<file path="src/rtl/sdram_phase_pkg.sv">
// Shared definitions for the SDRAM clock phase sweeper.
// Contents:
//   state_t          - sweep controller states
//   step_w()         - bit width needed to index a phase step (clog2, minimum 1)
//   PHASELOADREG_VAL - constant level for the PLL phaseloadreg input
//   PHASESEL_W       - width of the PLL phasesel field
package sdram_phase_pkg;

    typedef enum logic [3:0] {
        IDLE,
        TRST,
        SETTLE,
        DWELL,
        EVAL,
        STEP,
        SCAN,
        CENTER,
        FIN
    } state_t;

    localparam logic PHASELOADREG_VAL = 1'b0;
    localparam int   PHASESEL_W       = 2;

    function automatic int step_w(input int steps);
        int w;
        w = 1;
        while ((1 << w) < steps) begin
            w = w + 1;
        end
        return w;
    endfunction

endpackage

</file>
<file path="src/rtl/phase_window_scan.sv">
// Circular longest-run finder over the per-step pass bitmap.
// Walks indices 0..2*C_steps-1 (one per cycle) so that a run crossing the
// end of the bitmap is seen as one contiguous window.
// Ports:
//   clk, rst_n - clock, asynchronous active-low reset
//   start      - one-cycle pulse that restarts the scan
//   ok_map     - bit i set when phase step i passed
//   lo         - first step of the longest run (earliest on ties)
//   len        - length of the longest run (0 when no step passed)
//   center     - (lo + (len-1)/2) mod C_steps, 0 when len is 0
//   valid      - one-cycle pulse when lo/len/center are final
module phase_window_scan
    import sdram_phase_pkg::*;
#(
    parameter int C_steps = 16,
    parameter int SW      = step_w(C_steps)
) (
    input  logic               clk,
    input  logic               rst_n,
    input  logic               start,
    input  logic [C_steps-1:0] ok_map,
    output logic [SW-1:0]      lo,
    output logic [SW:0]        len,
    output logic [SW-1:0]      center,
    output logic               valid
);

    localparam int             IW       = SW + 1;
    localparam logic [IW-1:0]  LAST_IDX = IW'(2 * C_steps - 1);
    localparam logic [IW-1:0]  IDX_WRAP = IW'(C_steps);
    localparam logic [SW:0]    STEPS    = (SW + 1)'(C_steps);
    localparam logic [SW:0]    LEN_ONE  = (SW + 1)'(1);
    localparam logic [IW-1:0]  IDX_ONE  = IW'(1);

    logic [IW-1:0] idx;
    logic          active;
    logic [SW:0]   run;
    logic [SW-1:0] run_lo;
    logic [SW:0]   best_len;
    logic [SW-1:0] best_lo;

    logic [SW-1:0] idx_mod;
    logic          bit_ok;
    logic [SW:0]   run_d;
    logic [SW-1:0] run_lo_d;
    logic [SW:0]   half;
    logic [SW:0]   sum;

    always_comb begin
        idx_mod  = (idx >= IDX_WRAP) ? SW'(idx - IDX_WRAP) : SW'(idx);
        bit_ok   = ok_map[idx_mod];
        run_d    = '0;
        run_lo_d = run_lo;
        if (bit_ok) begin
            // Saturate so an all-good map reports exactly C_steps.
            run_d    = (run == STEPS) ? run : run + LEN_ONE;
            run_lo_d = (run == '0) ? idx_mod : run_lo;
        end
    end

    always_comb begin
        half   = (best_len == '0) ? '0 : ((best_len - LEN_ONE) >> 1);
        sum    = {1'b0, best_lo} + half;
        center = (sum >= STEPS) ? SW'(sum - STEPS) : SW'(sum);
    end

    assign lo  = best_lo;
    assign len = best_len;

    always_ff @(posedge clk or negedge rst_n) begin
        if (!rst_n) begin
            idx      <= '0;
            active   <= 1'b0;
            run      <= '0;
            run_lo   <= '0;
            best_len <= '0;
            best_lo  <= '0;
            valid    <= 1'b0;
        end else begin
            valid <= 1'b0;
            if (start) begin
                idx      <= '0;
                active   <= 1'b1;
                run      <= '0;
                run_lo   <= '0;
                best_len <= '0;
                best_lo  <= '0;
            end else if (active) begin
                run    <= run_d;
                run_lo <= run_lo_d;
                // Strictly longer only: the earliest window keeps ties.
                if (run_d > best_len) begin
                    best_len <= run_d;
                    best_lo  <= run_lo_d;
                end
                idx <= idx + IDX_ONE;
                if (idx == LAST_IDX) begin
                    active <= 1'b0;
                    valid  <= 1'b1;
                end
            end
        end
    end

endmodule

</file>
<file path="src/rtl/sdram_phase_sweep.sv">
// Automatic SDRAM chip-clock phase sweep for the ECP5 PLL dynamic-phase port.
// Steps the PLL once around the full phase circle, restarting and dwelling
// the memory tester at each step, records pass/fail per step, then steps the
// PLL to the centre of the longest circular window of good steps.
// Ports:
//   clk, rst_n            - SDRAM clock, asynchronous active-low reset
//   start                 - rising edge while idle begins a sweep
//   passcount, failcount  - tester counters
//   tester_rst_n          - tester reset, low only while a step's reset is held
//   phasesel/phasedir     - constant PLL selection and step direction
//   phasestep             - PLL step pulse
//   phaseloadreg          - tied low
//   busy/done/fail        - sweep status (done, fail sticky until next start)
//   ok_map                - per-step pass bitmap
//   win_lo/win_len        - best window start and length
//   win_center            - step chosen as the final phase
//   cur_step              - phase offset from the sweep origin
module sdram_phase_sweep
    import sdram_phase_pkg::*;
#(
    parameter int C_steps    = 16,
    parameter int C_phasesel = 1,
    parameter int C_dir      = 0,
    parameter int C_pulse    = 4,
    parameter int C_settle   = 64,
    parameter int C_rst_hold = 16,
    parameter int C_dwell    = 1000000,
    parameter int C_min_pass = 1,
    parameter int SW         = step_w(C_steps)
) (
    input  logic                  clk,
    input  logic                  rst_n,
    input  logic                  start,
    input  logic [31:0]           passcount,
    input  logic [31:0]           failcount,
    output logic                  tester_rst_n,
    output logic [PHASESEL_W-1:0] phasesel,
    output logic                  phasedir,
    output logic                  phasestep,
    output logic                  phaseloadreg,
    output logic                  busy,
    output logic                  done,
    output logic                  fail,
    output logic [C_steps-1:0]    ok_map,
    output logic [SW-1:0]         win_lo,
    output logic [SW:0]           win_len,
    output logic [SW-1:0]         win_center,
    output logic [SW-1:0]         cur_step
);

    localparam logic [31:0]   PULSE_CNT  = 32'(C_pulse);
    localparam logic [31:0]   PULSE_END  = 32'(C_pulse - 1);
    localparam logic [31:0]   PERIOD_END = 32'(2 * C_pulse - 1);
    localparam logic [31:0]   SETTLE_END = 32'(C_settle - 1);
    localparam logic [31:0]   HOLD_END   = 32'(C_rst_hold - 1);
    localparam logic [31:0]   DWELL_END  = 32'(C_dwell - 1);
    localparam logic [31:0]   LAST_END   = 32'(C_pulse + C_settle - 1);
    localparam logic [31:0]   MIN_PASS   = 32'(C_min_pass);
    localparam logic [SW-1:0] STEP_MAX   = SW'(C_steps - 1);
    localparam logic [SW-1:0] STEP_ONE   = SW'(1);

    state_t        state;
    state_t        state_d;
    logic [31:0]   cnt;
    logic          cnt_restart;
    logic          start_q;
    logic          last_q;
    logic [SW-1:0] pulses;
    logic          step_adv;
    logic          phasestep_d;
    logic          tester_rst_n_d;

    logic          scan_start;
    logic          scan_valid;
    logic [SW-1:0] scan_lo;
    logic [SW:0]   scan_len;
    logic [SW-1:0] scan_center;

    assign phasesel     = PHASESEL_W'(C_phasesel);
    assign phasedir     = 1'(C_dir);
    assign phaseloadreg = PHASELOADREG_VAL;

    phase_window_scan #(
        .C_steps (C_steps),
        .SW      (SW)
    ) u_scan (
        .clk    (clk),
        .rst_n  (rst_n),
        .start  (scan_start),
        .ok_map (ok_map),
        .lo     (scan_lo),
        .len    (scan_len),
        .center (scan_center),
        .valid  (scan_valid)
    );

    always_ff @(posedge clk or negedge rst_n) begin
        if (!rst_n) begin
            state <= IDLE;
        end else begin
            state <= state_d;
        end
    end

    // cnt counts cycles since entering the current state (or since the last
    // restart inside CENTER, where it times each pulse period).
    always_comb begin
        state_d        = state;
        cnt_restart    = 1'b0;
        scan_start     = 1'b0;
        phasestep_d    = 1'b0;
        tester_rst_n_d = 1'b1;
        step_adv       = 1'b0;
        case (state)
            IDLE: begin
                cnt_restart = 1'b1;
                if (start && !start_q) begin
                    state_d = TRST;
                end
            end
            TRST: begin
                tester_rst_n_d = 1'b0;
                if (cnt == HOLD_END) begin
                    state_d = SETTLE;
                end
            end
            SETTLE: begin
                if (cnt == SETTLE_END) begin
                    state_d = DWELL;
                end
            end
            DWELL: begin
                if (cnt == DWELL_END) begin
                    state_d = EVAL;
                end
            end
            EVAL: begin
                state_d = STEP;
            end
            STEP: begin
                phasestep_d = (cnt < PULSE_CNT);
                step_adv    = (cnt == PULSE_END);
                // The last step lingers C_settle cycles so the PLL is back at
                // the origin before the scan result is used.
                if (!last_q && cnt == PULSE_END) begin
                    state_d = TRST;
                end else if (last_q && cnt == LAST_END) begin
                    state_d = SCAN;
                end
            end
            SCAN: begin
                scan_start = (cnt == '0);
                if (scan_valid) begin
                    state_d = (scan_len == '0) ? FIN : CENTER;
                end
            end
            CENTER: begin
                if (pulses != win_center) begin
                    // Each period is C_pulse high then C_pulse low.
                    phasestep_d = (cnt < PULSE_CNT);
                    step_adv    = (cnt == PULSE_END);
                    cnt_restart = (cnt == PERIOD_END);
                end else if (cnt == SETTLE_END) begin
                    state_d = FIN;
                end
            end
            FIN: begin
                state_d = IDLE;
            end
            default: begin
                state_d = IDLE;
            end
        endcase
    end

    // PLL and tester controls are registered so they never glitch.
    always_ff @(posedge clk or negedge rst_n) begin
        if (!rst_n) begin
            cnt          <= '0;
            start_q      <= 1'b0;
            last_q       <= 1'b0;
            pulses       <= '0;
            phasestep    <= 1'b0;
            tester_rst_n <= 1'b1;
            busy         <= 1'b0;
            done         <= 1'b0;
            fail         <= 1'b0;
            ok_map       <= '0;
            win_lo       <= '0;
            win_len      <= '0;
            win_center   <= '0;
            cur_step     <= '0;
        end else begin
            start_q      <= start;
            phasestep    <= phasestep_d;
            tester_rst_n <= tester_rst_n_d;
            cnt          <= (state_d != state || cnt_restart) ? '0 : cnt + 32'd1;
            if (step_adv) begin
                cur_step <= (cur_step == STEP_MAX) ? '0 : cur_step + STEP_ONE;
            end
            case (state)
                IDLE: begin
                    if (state_d == TRST) begin
                        ok_map     <= '0;
                        win_lo     <= '0;
                        win_len    <= '0;
                        win_center <= '0;
                        done       <= 1'b0;
                        fail       <= 1'b0;
                        busy       <= 1'b1;
                        cur_step   <= '0;
                        last_q     <= 1'b0;
                    end
                end
                EVAL: begin
                    ok_map[cur_step] <= (failcount == 32'd0) && (passcount >= MIN_PASS);
                    last_q           <= (cur_step == STEP_MAX);
                end
                SCAN: begin
                    pulses <= '0;
                    if (scan_valid) begin
                        win_lo     <= scan_lo;
                        win_len    <= scan_len;
                        win_center <= scan_center;
                        fail       <= (scan_len == '0);
                    end
                end
                CENTER: begin
                    if (cnt_restart) begin
                        pulses <= pulses + STEP_ONE;
                    end
                end
                FIN: begin
                    busy <= 1'b0;
                    done <= 1'b1;
                end
                default: begin
                end
            endcase
        end
    end

endmodule

</file>
<file path="config.mk">
export PLATFORM = asap7
export DESIGN_NAME = sdram_phase_sweep
export DESIGN_NICKNAME = d
export VERILOG_FILES = /design/src/rtl/sdram_phase_pkg.sv /design/src/rtl/phase_window_scan.sv /design/src/rtl/sdram_phase_sweep.sv
export SDC_FILE = /design/constraint.sdc
export NUM_CORES = 1
export LEC_CHECK = 0
export BUFFER_PORTS_ARGS = -buffer_cell BUFx2_ASAP7_75t_R
export CAP_MARGIN = 20
export CORE_ASPECT_RATIO = 1.75
export CORE_UTILIZATION = 35
export CORNER = BC
export CTS_BUF_LIST = BUFx8_ASAP7_75t_R BUFx16f_ASAP7_75t_R
export DETAILED_ROUTE_END_ITERATION = 6
export GPL_ROUTABILITY_DRIVEN = 1
export PLACE_DENSITY_LB_ADDON = 0.15
export SLEW_MARGIN = 0
export SYNTH_ARGS = -nofsm -noshare
export SYNTH_HDL_FRONTEND = slang
export SYNTH_HIERARCHICAL = 1
export SYNTH_MINIMUM_KEEP_SIZE = 0
export SYNTH_SLANG_ARGS = --single-unit
</file>
<file path="constraint.sdc">
# times in ps, capacitances in fF
create_clock -name clk -period 335 [get_ports clk]
set_input_delay 33.5 -clock clk [delete_from_list [all_inputs] [get_ports clk]]
set_output_delay 33.5 -clock clk [all_outputs]
set_load 10 [all_outputs]
</file>
==> qor.yml <==
clock_network:
  cts_tree: "done"
  cts_setup_buffers: 0
  cts_buffer_depth: 2
  htree_levels: 3
  numCtsBuffers: 9
  hold_buffers: 2
  insertion_delay_ps: 44
  clock_sinks: 105
  clk_pin_slew_ps: 15
  ctsResizeCount: 0
  cts_root_buffer: "BUFx8"
floorplanning:
  core_area_um2: 261.5
  floorplan.io_pins: 109
  die_y_um: 23.59
  rows: 79
  die_w_um: 14.33
  dieArea_um2: 338.1
  start_util_pct: 35.64
timing:
  rsz0062_at_grt: "false"
  max_slew_margin_pct: 57.42
  clock_skew_ps: 3.208
  min_period_ps: 321.6
  setup_violations: 0
  setup-tns-final_ps: 0
  worstMarginPinSlew_ps: 136.3
  hold_ws_ps: 11.00
  finalMaxSlewViolations: 0
  fin_crit_sh_pct: 96.01
  timing.final.ws_setup_ps: 13.37
  final_hold_viol_count: 0
  timing.fmax_ghz: 3.109
synth:
  netlist.area_leader.share_pct: 42.72
  mappedNetlistArea_um2: 93.18
  yosys_warnings: 33
  synth_area_per_cell_um2: 0.1414
  synth.most_common_cell: "DFFASRHQNx1"
  syn_inst: 659
  synthArstFlopShare_pct: 100.0
  yosys.cell_types.count: 47
  ys_top_cells_by_count: "DFFASRHQNx1 (105), INVx1 (71), AO21x1 (47)"
  synth_ff_type: "DFFASRHQNx1"
  synth_largest_area_cell: "DFFASRHQNx1"
  ys_seq_area_share_pct: 42.72
  synth.ff_latch_count: 105
  synth_area_leaders: "DFFASRHQNx1 (43%), AO21x1 (4.4%), NAND2x1 (4.3%), OR4x1 (3.8%), AND2x2 (3.5%)"
route:
  wl_per_cell_um: 2.279
  wl_m2_um: 746
  wirelength_um: 2338
  drc: 0
  drt_iter0_markers: 173
  ant_nets: 0
  via_per_inst: 6.998
  vias: 7180
  wl_m3_um: 1322
  drt_pass1_iterations: 3
  wl_m4_um: 115
critical_path:
  cp-start-kind: "register"
  r2r_start: "cnt[2]"
  reg2reg_depth: 8
  ff2ff_setup_slack_ps: 13
  critPathSlowestCell: "DFFASRHQNx1"
  cp.arrival_ps: 351
  cp_common_cell: "OR5x1"
  required_ps: 365
  crit_path_end_kind: "register"
  path_cells: "OR5x2 -> OR2x2 -> OR5x1 -> AO22x2 -> OR5x1 -> AOI221x1 -> BUFx6f -> AND5x1"
  critPathKind: "reg2reg"
  r2r_end: "cnt[3]"
  critPathMaxFanout: 32
  slowest_delay_ps: 51
global_routing:
  grt_pass1_vias: 6800
  grt-ovfl-total: 0
  grt_max_degree: 45
  grt_pass1_wl_um: 3589
  grtUsageTotal_pct: 8.450
layout:
  final_area_um2: 111.0
  drive_gt1_share_pct: 31.11
  fillers: 1404
  nets: 932
  diodes: 0
  area_delta_synth_final_pct: 19.17
  finalNonFillerCells: 1026
run_status:
  status: "finished, final reports clean"
power_and_ir_drop:
  worst_ir_drop_vdd_v: 0.002237
  leakagePower_nw: 59.59
  powerDensity_nw_per_um2: 5572
place:
  place_area_um2: 108.7
  gp_congestion: 0.5822
  io_buffers: 104
  dpl.hpwl_um: 1791
  dp_cells: 1008
  dp_slack_ps: 22.24
hold_path:
  worstHoldPathType: "in2async"
run:
  maxCapViolCount: 0
-- metrics by stage --
| step | utilization (%) | total power [mW] |
|---|---|---|
| 5_1_grt | 42.47 | 0.6412 |
| 3_3_place_gp | 41.59 | 0.3161 |
| 3_5_place_dp | 41.59 | 0.3162 |
| 2_1_floorplan | - | 0.2894 |
| 4_1_cts | 42.47 | 0.6254 |
| 6_report | 42.47 | 0.6187 |
-- worst max-delay path by stage --
stage	from	endpoint	slack [ps]	depth (start not counted)
global placement	cnt[2]	cnt[2]	25	8
CTS	cnt[2]	cnt[4]	20	8
finish	cnt[2]	cnt[3]	13	8
detailed placement	cnt[2]	cnt[2]	22	8
global route	cnt[1]	cnt[3]	9	8
floorplan	cnt[1]	cnt[22]	18	9
-- worst max-delay path, delay by kind of cell, from the launching register on --
kind | cells | cell delay [ps]
AOI/OAI and AO/OA | 2 | 40
and+or+nand+nor | 5 | 180
buffers and inverters | 1 | 22
DFF | 1 | 51
-- where the power goes --
part	internal, mW	switching, mW
Sequential	0.265	0.0000520
Clock	0.143	0.166
Combinational	0.0155	0.0289
-- registers in the layout, summed over array words and instances (netlist names), 4 cells and up --
signal / flops
u_scan/run: 5
u_scan/lo: 4
cur_step: 4
win_len: 5
pulses: 4
win_center: 4
u_scan/run_lo: 4
u_scan/idx: 5
state: 4
ok_map: 16
u_scan/len: 5
cnt: 32
win_lo: 4
-- kinds of logic after synthesis --
kind of cell               share of synthesized area, %
AOI/OAI and AO/OA                                 15.44
DFF                                               42.72
adders and majority gates                        0.4381
buffers and inverters                             6.760
xor gates and xnor gates                          4.678
and+or+nand+nor                                   29.82
other                                            0.1408
-- final cells by class --
class / instances / area (um^2) / share of cell area, %
tie: 109 / 4.768 / 4.294
clock buffer: 10 / 1.750 / 1.576
timing repair buffer: 126 / 9.594 / 8.640
inverter: 72 / 3.164 / 2.849
sequential: 105 / 39.80 / 35.85
tap: 158 / 4.607 / 4.149
clock inverter: 6 / 0.4082 / 0.3676
multi-input combinational: 440 / 46.95 / 42.28
-- routing by layer --
| layer | vias up | GRT usage, % | share of wire [%] |
|---|---|---|---|
| M7 | - | 0 | 0 |
| M6 | 0 | 0 | 0 |
| M5 | 0 | 4.197 | 6.6 |
| M4 | 115 | 1.528 | 4.9 |
| M3 | 325 | 19.58 | 57 |
| M2 | 4070 | 15.62 | 32 |
| M1 | 2670 | - | - |
-- cell usage in the layout, fill, tap and decap left out, drive strengths merged --
cell | synthesis | layout
OAI22 | 1 | 1
AND5 | 28 | 28
AOI22 | 1 | 1
OR3 | 22 | 22
AO32 | 13 | 13
OA221 | 1 | 1
AO21 | 47 | 47
TIELO | 1 | 3
OR2 | 16 | 16
OAI21 | 13 | 13
OR4 | 38 | 38
OR5 | 14 | 14
AOI211 | 3 | 3
OA21 | 8 | 8
OA33 | 1 | 1
TIEHI | 2 | 106
AO211 | 1 | 1
AOI21 | 9 | 9
FA | 2 | 2
AND2 | 37 | 37
NAND3 | 3 | 3
INV | 72 | 78
AO221 | 1 | 1
AO22 | 3 | 3
DFFASRHQN | 105 | 105
AND4 | 23 | 23
NOR2 | 14 | 14
OA22 | 1 | 1
NAND2 | 47 | 47
XOR2 | 17 | 17
XNOR2 | 10 | 10
AND3 | 35 | 35
OA211 | 26 | 26
NOR3 | 4 | 4
BUF | 39 | 136
AOI221 | 1 | 1
Power figures use the tool's default switching activity.
